### src/rtl/lc4_div_sequencer_if.sv
// Request/response bundle for the LC4 multi-cycle DIV/MOD sequencer.
// The master issues operands and accepts results; the slave is the divider.
interface lc4_div_sequencer_if #(
    parameter int unsigned WIDTH = 16
) ();
    logic             req_valid;
    logic             req_ready;
    logic [WIDTH-1:0] dividend;
    logic [WIDTH-1:0] divisor;
    logic             rsp_valid;
    logic             rsp_ready;
    logic [WIDTH-1:0] quotient;
    logic [WIDTH-1:0] remainder;
    logic             busy;

    modport master (
        output req_valid, dividend, divisor, rsp_ready,
        input  req_ready, rsp_valid, quotient, remainder, busy
    );

    modport slave (
        input  req_valid, dividend, divisor, rsp_ready,
        output req_ready, rsp_valid, quotient, remainder, busy
    );
endinterface

### src/rtl/lc4_div_sequencer.sv
// Radix-2 restoring unsigned divider for LC4 DIV/MOD, one quotient bit per cycle.
// Divide-by-zero returns q=0, r=0 one edge after accept.
module lc4_div_sequencer #(
    parameter int unsigned WIDTH = 16
) (
    input logic                  i_clk,
    input logic                  i_rst_n,
    lc4_div_sequencer_if.slave   bus
);
    localparam int unsigned CntW = (WIDTH > 1) ? $clog2(WIDTH) : 1;

    typedef enum logic [1:0] {
        StIdle = 2'd0,
        StRun  = 2'd1,
        StDone = 2'd2
    } state_e;

    state_e           state_q, state_d;
    logic [CntW-1:0]  cnt_q, cnt_d;
    logic [WIDTH-1:0] rem_q, rem_d;
    logic [WIDTH-1:0] dq_q, dq_d;
    logic [WIDTH-1:0] dvs_q, dvs_d;
    logic [WIDTH-1:0] quo_q, quo_d;
    logic [WIDTH-1:0] rmd_q, rmd_d;

    logic [WIDTH:0]   trial;
    logic             ge;
    logic [WIDTH-1:0] rem_step;
    logic [WIDTH-1:0] dq_step;

    // The extra top bit keeps the shifted-out MSB when divisor >= 2^(WIDTH-1).
    always_comb begin
        trial    = {rem_q, dq_q[WIDTH-1]};
        ge       = (trial >= {1'b0, dvs_q});
        rem_step = ge ? (trial[WIDTH-1:0] - dvs_q) : trial[WIDTH-1:0];
        dq_step  = (dq_q << 1) | WIDTH'(ge);
    end

    always_comb begin
        state_d = state_q;
        cnt_d   = cnt_q;
        rem_d   = rem_q;
        dq_d    = dq_q;
        dvs_d   = dvs_q;
        quo_d   = quo_q;
        rmd_d   = rmd_q;
        case (state_q)
            StIdle: begin
                if (bus.req_valid) begin
                    dvs_d = bus.divisor;
                    rem_d = '0;
                    cnt_d = '0;
                    if (bus.divisor == '0) begin
                        dq_d    = '0;
                        quo_d   = '0;
                        rmd_d   = '0;
                        state_d = StDone;
                    end else begin
                        dq_d    = bus.dividend;
                        state_d = StRun;
                    end
                end
            end
            StRun: begin
                rem_d = rem_step;
                dq_d  = dq_step;
                cnt_d = cnt_q + CntW'(1);
                if (cnt_q == CntW'(WIDTH - 1)) begin
                    quo_d   = dq_step;
                    rmd_d   = rem_step;
                    state_d = StDone;
                end
            end
            StDone: begin
                if (bus.rsp_ready) begin
                    state_d = StIdle;
                end
            end
            default: state_d = StIdle;
        endcase
    end

    always_ff @(posedge i_clk) begin
        if (!i_rst_n) begin
            state_q <= StIdle;
            cnt_q   <= '0;
            rem_q   <= '0;
            dq_q    <= '0;
            dvs_q   <= '0;
            quo_q   <= '0;
            rmd_q   <= '0;
        end else begin
            state_q <= state_d;
            cnt_q   <= cnt_d;
            rem_q   <= rem_d;
            dq_q    <= dq_d;
            dvs_q   <= dvs_d;
            quo_q   <= quo_d;
            rmd_q   <= rmd_d;
        end
    end

    assign bus.req_ready = (state_q == StIdle);
    assign bus.rsp_valid = (state_q == StDone);
    assign bus.busy      = (state_q != StIdle);
    assign bus.quotient  = quo_q;
    assign bus.remainder = rmd_q;
endmodule

### src/flat_wrapper.sv
// flat-port wrapper written by rule: the top's interface ports become plain ports
module lc4_div_sequencer_flat 
#(
    parameter int unsigned WIDTH = 16
)
  (i_clk, i_rst_n, bus_req_valid, bus_dividend, bus_divisor, bus_rsp_ready, bus_req_ready, bus_rsp_valid, bus_quotient, bus_remainder, bus_busy);
  lc4_div_sequencer_if #(.WIDTH(WIDTH)) bus_i ();
  input logic i_clk;
  input logic i_rst_n;
  input wire logic [$bits(bus_i.req_valid)-1:0] bus_req_valid;
  input wire logic [$bits(bus_i.dividend)-1:0] bus_dividend;
  input wire logic [$bits(bus_i.divisor)-1:0] bus_divisor;
  input wire logic [$bits(bus_i.rsp_ready)-1:0] bus_rsp_ready;
  output wire logic [$bits(bus_i.req_ready)-1:0] bus_req_ready;
  output wire logic [$bits(bus_i.rsp_valid)-1:0] bus_rsp_valid;
  output wire logic [$bits(bus_i.quotient)-1:0] bus_quotient;
  output wire logic [$bits(bus_i.remainder)-1:0] bus_remainder;
  output wire logic [$bits(bus_i.busy)-1:0] bus_busy;
  assign bus_i.req_valid = bus_req_valid;
  assign bus_i.dividend = bus_dividend;
  assign bus_i.divisor = bus_divisor;
  assign bus_i.rsp_ready = bus_rsp_ready;
  assign bus_req_ready = bus_i.req_ready;
  assign bus_rsp_valid = bus_i.rsp_valid;
  assign bus_quotient = bus_i.quotient;
  assign bus_remainder = bus_i.remainder;
  assign bus_busy = bus_i.busy;
  lc4_div_sequencer #(.WIDTH(WIDTH)) u_core (.i_clk(i_clk), .i_rst_n(i_rst_n), .bus(bus_i));
endmodule
### config.mk
export PLATFORM = asap7
export DESIGN_NAME = lc4_div_sequencer_flat
export DESIGN_NICKNAME = d
export VERILOG_FILES = /design/src/rtl/lc4_div_sequencer_if.sv /design/src/rtl/lc4_div_sequencer.sv /design/src/flat_wrapper.sv
export SDC_FILE = /design/constraint.sdc
export NUM_CORES = 1
export LEC_CHECK = 0
export ABC_AREA = 1
export BUFFER_PORTS_ARGS = -buffer_cell BUFx2_ASAP7_75t_R
export CORE_ASPECT_RATIO = 0.5
export CORE_UTILIZATION = 35
export CORNER = TC
export DETAILED_ROUTE_END_ITERATION = 12
export PLACE_DENSITY_LB_ADDON = 0.2
export SYNTH_ARGS = -nofsm -noshare
export SYNTH_HDL_FRONTEND = slang
export SYNTH_SLANG_ARGS = --single-unit
export TNS_END_PERCENT = 1
### constraint.sdc
# times in ps, capacitances in fF
create_clock -name i_clk -period 984 [get_ports i_clk]
set_clock_uncertainty 15 [all_clocks]
set_input_delay 0 -clock i_clk [delete_from_list [all_inputs] [get_ports i_clk]]
set_output_delay 0 -clock i_clk [all_outputs]
set_load 1 [all_outputs]
==> flow_summary.toml, run 1 <==
[global_route]
gr-total-overflow = 0
grt_first_pass_wirelength_um = 2680
global_route.usage.total = 0.0685
grt_max_degree = 64
grt_pass1_vias = 5586

[floorplanning]
floorplan.die.height_um = 12.8
die_x_um = 23.6
core_region_area_um2 = 226
die-area_um2 = 301
floorplan.initialDensity = 0.359
rows = 39
io_pins = 71

[routing]
viasPerCell = 6.66
routed_wirelength_um = 1650
detailed_router_s_first_iteration_violation_count = 105
drtPass1Iterations = 4
route.detailed.drc = 0
post_drt_wl_per_cell_um = 1.92
detail-route-antenna-nets = 0
num_vias = 5713

[logic_synthesis]
largest_family_of_logic_cells_by_synthesized_area = "compound AO/OA/AOI/OAI gates"
synthesis.yosys.warnings = 1
synth_xor_xnor_area_share = 0.0717
synth_largest_area_cell = "DFFHQNx1_ASAP7_75t_R"
top_cells_by_area_in_the_synthesized_netlist = "DFFHQNx1_ASAP7_75t_R, AOI21x1_ASAP7_75t_R, OAI21x1_ASAP7_75t_R, NAND2x1_ASAP7_75t_R, OA211x2_ASAP7_75t_R"
synth.distinct_cells = 35
dominantRegCellSynth = "DFFHQNx1_ASAP7_75t_R"
syn_nets = 697
netlist_area_um2 = 81.3
avgSynthCellArea_um2 = 0.123
async_reset_ff_frac = 0
yosys.area.top_type_share = 0.309
synth-seq-cells = 86
post_synthesis_simple_gate_area_fraction = 0.227
netlist_instances = 660
post_synth_fa_ha_maj_area_fraction = 0.00574
ys_seq_area_frac = 0.309
post_synth_most_frequent_cells = "AOI21x1_ASAP7_75t_R, DFFHQNx1_ASAP7_75t_R, INVx1_ASAP7_75t_R"
synth_compound_gate_area_share = 0.290

[placement]
post-dp-hpwl_um = 1220
dpl.cell_count = 777
gp_routability_congestion = 0.588
dp_slack_ps = 444
io_buffers = 70

[sta]
timing.max_slew.rel_slack = 0.296
min_period_ps = 544
fin_crit_sh = 0.553
timing.setup.tns_ps = 0
tightestPinTransition_ps = 225
hold_viol_final = 0
fmax_mhz = 1840
setup_violations = 0
report.final.slew_viol_count = 0
grt_setup_unrepaired = "no"
setup_slack_ps = 440

[clock_tree]
htreeDepth = 3
worst_setup_hold_path_clk_slew_ps = 20
worst_case_clock_buffer_depth = 2
clkSinkCount = 86
cts.repair.resized = 0
cts_inserted_buffers = 9
worst_skew_pair.late_latency_ps = 56
root_buffer = "BUFx8_ASAP7_75t_R"
tritoncts = "built"

[cells_and_area]
layout-drive-gt1-share = 0.333
register_area_um2 = 25.1
multi_input_area_um2 = 48.3
stdcell_count = 858
final_util = 0.414
nNetsFinal = 812
areaGrowthSynthToFinish_pct = 15.2
layout.filler_cells = 1199
insertedDiodeCount = 0

[power]
power.density_cell_area_nw_per_um2 = 5540
post-layout-total-power_mw = 0.519
p_leak_nw = 82.1
power.ir.vdd_worst_uv = 1790

[worst_hold_path]
worstHoldPathCells = 6
holdCritPathClass = "in2reg"

[critical_path]
kind_of_critical_path = "reg2reg"
cp-start-kind = "flop"
cp_max_fo = 36
arrival_ps = 567
reg2reg_depth = 9
endpoint_kind = "flop"
required_ps = 1006

[run]
timing.max_cap.violations = 0

[run_status]
outcome = "complete, no violations"
==> metal layers <==
layer / share of wire / wire length (µm) / track usage / vias up
M5: 0.032 / 52 / 0.0164 / 0
M2: 0.44 / 722 / 0.157 / 3141
M1: - / - / - / 2369
M6: 0 / 0 / 0 / 0
M3: 0.48 / 799 / 0.139 / 148
M4: 0.045 / 75 / 0.0207 / 55
M7: 0 / 0 / 0 / -
==> worst max-delay path, cell delays in order, from the launching register on <==
cell,delay (ps)
DFFHQNx1_ASAP7_75t_R,70
INVx2_ASAP7_75t_R,21
AO21x2_ASAP7_75t_R,99
INVx4_ASAP7_75t_R,68
AND2x2_ASAP7_75t_R,45
INVx2_ASAP7_75t_R,12
NOR2x2_ASAP7_75t_R,61
INVx3_ASAP7_75t_R,72
NAND2x1_ASAP7_75t_R,20
AOI21x1_ASAP7_75t_R,15
==> logic make-up (layout without fill, tap and decap cells) <==
logic type               after synthesis  count (layout)
flip-flops                            86              86
AO/OA/AOI/OAI                        204             204
AND/OR/NAND/NOR                      199             199
adder cells (fa/ha/maj)                3               3
buffers and inverters                132             252
XOR/XNOR                              36              36
==> power breakdown <==
part | switching, mW | internal (mW)
Combinational | 0.162 | 0.105
Clock | 0.0393 | 0.0626
Sequential | 0.0179 | 0.132
==> stage by stage <==
stage          hold slack [ps]  area, µm²
6_report                  3.28       93.6
5_1_grt                   3.19       93.6
4_1_cts                  0.297       93.6
3_5_place_dp              33.3       85.6
3_3_place_gp              33.8       85.6
2_1_floorplan             14.2       81.3
==> flip-flops by register name, indices dropped and copies added, names as in the netlist <==
signal	flops
u_core.bus.quotient	16
u_core.state_q	2
u_core.bus.remainder	16
u_core.rem_q	16
u_core.dvs_q	16
u_core.cnt_q	4
u_core.dq_q	16
==> area by class of cell <==
cell class                 count  area share
timing repair buffer         136       0.106
sequential                    86       0.268
tap                           78      0.0243
clock buffer                  15      0.0321
clock inverter                 1     0.00343
inverter                     100      0.0503
multi-input combinational    442       0.516
==> final timing paths <==
check / from / slack, ps / endpoint
worst max register to register: u_core.state_q[1]$_SDFFE_PN0P_ / 440 / u_core.bus.quotient[5]$_SDFFE_PN0P_
worst min-delay path: bus_rsp_ready / 3 / u_core.state_q[1]$_SDFFE_PN0P_
worst min register to register: u_core.bus.remainder[0]$_SDFFE_PN0P_ / 52 / u_core.bus.remainder[0]$_SDFFE_PN0P_
worst max-delay path: u_core.state_q[1]$_SDFFE_PN0P_ / 440 / u_core.bus.quotient[5]$_SDFFE_PN0P_
==> cells in the final DEF (no fill, tap or decap), drive strengths merged, types with 18 or more instances in the layout <==
cell      n
BUF     151
INV     100
NAND2    89
AOI21    86
DFFHQN   86
OAI21    70
NOR2     47
OA211    34
OR3      25
XOR2     25
AND3     18
==> what timing repair did <==
action | CTS | global route
hold buffers | 65 | 0
endpoints found under the setup margin | 0 | 0
endpoints found under the hold margin | 33 | 0
setup buffers | 0 | 0
(Power assumes the default switching activity.)
==> run 2: changes to the inputs <==
clock period = 440 ps   (was 984 ps; I/O delays follow)
==> run 2 against run 1 <==
  * Non-clock buffer count up 6
  * First-iteration DRC count up 31%
  * Final cell count up 0.70%
  * Critical path depth up 1
  * Core utilization up 0.11 points
  * Count of clock-buffer cells in the layout down 1
  * Design area up 0.26%
  * Die area unchanged
  * Combinational power up 130%
  * Worst hold slack worse by 2.3 ps
  * Critical endpoint is now u_core.rem_q[15]$_SDFFE_PN0P_
  * Setup slack worse by 390 ps
==> flow_summary.toml, run 2 (same netlist as run 1, synthesis figures left out) <==
[cells_and_area]
layout.cells.most_common_list = "BUFx2_ASAP7_75t_R, INVx1_ASAP7_75t_R, AOI21x1_ASAP7_75t_R, DFFHQNx1_ASAP7_75t_R, NAND2x1_ASAP7_75t_R"
stdcell_count = 864
areaGrowthSynthToFinish_pct = 15.5
layout-drive-gt1-share = 0.338
nNetsFinal = 818
layout.filler_cells = 1189
most_common_library_cell_in_the_layout_ignoring_fill_and_taps = "BUFx2_ASAP7_75t_R"
insertedDiodeCount = 0

[sta]
report.final.slew_viol_count = 0
timing.max_slew.rel_slack = 0.291
fmax_mhz = 2590
min_period_ps = 386
hold_viol_final = 0
tightestPinTransition_ps = 227
grt_setup_unrepaired = "no"
fin_crit_sh = 0.876
setup_violations = 0
timing.setup.tns_ps = 0

[clock_tree]
post-cts-setup-buffer-count = 0
root_buffer = "BUFx8_ASAP7_75t_R"
clkSinkCount = 86
cts.repair.resized = 0
worst_case_clock_buffer_depth = 2
cts_inserted_buffers = 9
tritoncts = "built"
htreeDepth = 3
worst_skew_pair.late_latency_ps = 57
worst_setup_hold_path_clk_slew_ps = 19

[floorplanning]
die_x_um = 23.6
io_pins = 71
die-area_um2 = 301
rows = 39
core_region_area_um2 = 226
floorplan.die.height_um = 12.8
floorplan.initialDensity = 0.359

[worst_hold_path]
holdCritPathClass = "in2reg"

[routing]
wl_m3_um = 817
num_vias = 5740
viasPerCell = 6.64
route.layer.m2.wl_um = 737
post_drt_wl_per_cell_um = 1.94
detailed_router_s_first_iteration_violation_count = 138
route.detailed.drc = 0
detail-route-antenna-nets = 0
amount_of_wire_on_m4_after_detailed_routing_um = 75
routed_wirelength_um = 1680
drtPass1Iterations = 4

[power]
power.switching_mw = 0.490
power.density_cell_area_nw_per_um2 = 12300
combinationalPowerShare = 0.523
power.ir.vdd_worst_uv = 3670
p_leak_nw = 83.0
power_report.internal_total_mw = 0.668
power.sequential.fraction = 0.288
power.share.switching = 0.423
clock_power_frac = 0.189

[critical_path]
endpoint_kind = "flop"
arrival_ps = 409
kind_of_critical_path = "reg2reg"
cp_max_fo = 16
required_ps = 464
cp-start-kind = "flop"

[global_route]
global_route.usage.total = 0.0710
gr-total-overflow = 0
grt_first_pass_wirelength_um = 2750
grt_max_degree = 38
grt_pass1_vias = 5641

[run_status]
outcome = "complete, no violations"

[placement]
gp_routability_congestion = 0.562
dpl.cell_count = 783
io_buffers = 70
post-dp-hpwl_um = 1240

[run]
timing.max_cap.violations = 0
==> run 2: changes by cell type in the layout (fill, tap and decap cells not counted) <==
| cell | previous run | this run |
|---|---|---|
| BUFx3_ASAP7_75t_R | 1 | 6 |
| INVx6_ASAP7_75t_R | 1 | 2 |
| BUFx10_ASAP7_75t_R | 2 | 1 |
| BUFx6f_ASAP7_75t_R | 0 | 1 |
| INVx3_ASAP7_75t_R | 3 | 4 |
| CKINVDCx5p33_ASAP7_75t_R | 1 | 0 |
==> run 2: final cells by class <==
type	count	area, µm²	share of cell area
flip-flops and latches	86	25.1	0.267
multi-input cells	442	48.3	0.515
repair buffers	142	10.5	0.112
inverters	100	4.71	0.0502
clock buffers	14	2.80	0.0298
well taps	78	2.27	0.0242
clock inverters	2	0.190	0.00202
==> run 2: critical path, stage by stage, from the launching register on <==
cell	delay, ps
DFFHQNx1_ASAP7_75t_R	73
INVx1_ASAP7_75t_R	31
NOR2x1_ASAP7_75t_R	23
AOI21x1_ASAP7_75t_R	25
OAI21x1_ASAP7_75t_R	13
AOI21x1_ASAP7_75t_R	15
NAND2x1_ASAP7_75t_R	15
AOI21x1_ASAP7_75t_R	80
BUFx3_ASAP7_75t_R	42
OAI21x1_ASAP7_75t_R	14
AOI21x1_ASAP7_75t_R	15
==> run 2: worst paths after layout <==
path / from / to / slack [ps] / cells after the start
setup reg to reg: u_core.dvs_q[2]$_SDFFE_PN0P_ / u_core.rem_q[15]$_SDFFE_PN0P_ / 54 / 10
setup / recovery: u_core.dvs_q[2]$_SDFFE_PN0P_ / u_core.rem_q[15]$_SDFFE_PN0P_ / 54 / 10
hold reg to reg: u_core.bus.remainder[1]$_SDFFE_PN0P_ / u_core.bus.remainder[1]$_SDFFE_PN0P_ / 52 / 3
hold / removal: i_rst_n / u_core.bus.remainder[12]$_SDFFE_PN0P_ / 1 / 4
==> run 2: per-layer routing <==
| metal | global-route usage | part of all wire |
|---|---|---|
| M6 | 0 | 0 |
| M2 | 0.165 | 0.44 |
| M7 | 0 | 0 |
| M3 | 0.143 | 0.49 |
| M5 | 0.0176 | 0.027 |
| M4 | 0.0203 | 0.045 |
==> run 2: power groups by stage <==
stage | sequential [mW] | combinational [mW] | clock, mW
detailed placement | 0.343 | 0.600 | 0
finish | 0.333 | 0.605 | 0.219
floorplan | 0.339 | 0.555 | 0
CTS | 0.334 | 0.611 | 0.222
global route | 0.336 | 0.640 | 0.229
global placement | 0.343 | 0.598 | 0
==> run 2: stage by stage <==
| step | setup slack (ps) | area [µm²] | hold slack (ps) | total power, mW | util |
|---|---|---|---|---|---|
| final | 54.5 | 93.9 | 1.01 | 1.16 | 0.415 |
| after global routing | 38.8 | 93.9 | 2.03 | 1.21 | 0.415 |
| after CTS | 52.8 | 93.8 | 0.294 | 1.17 | 0.415 |
| after detailed placement | 55.2 | 86.2 | 31.3 | 0.944 | 0.381 |
| after global placement | 59.3 | 86.2 | 30.9 | 0.941 | 0.381 |
| after floorplan | 107 | 81.3 | 14.2 | 0.894 | - |
==> run 2: timing repair <==
item / 4_1_cts / 5_1_grt
endpoints found under the hold margin: 35 / 1
endpoints found under the setup margin: 0 / 0
hold buffers: 64 / 1
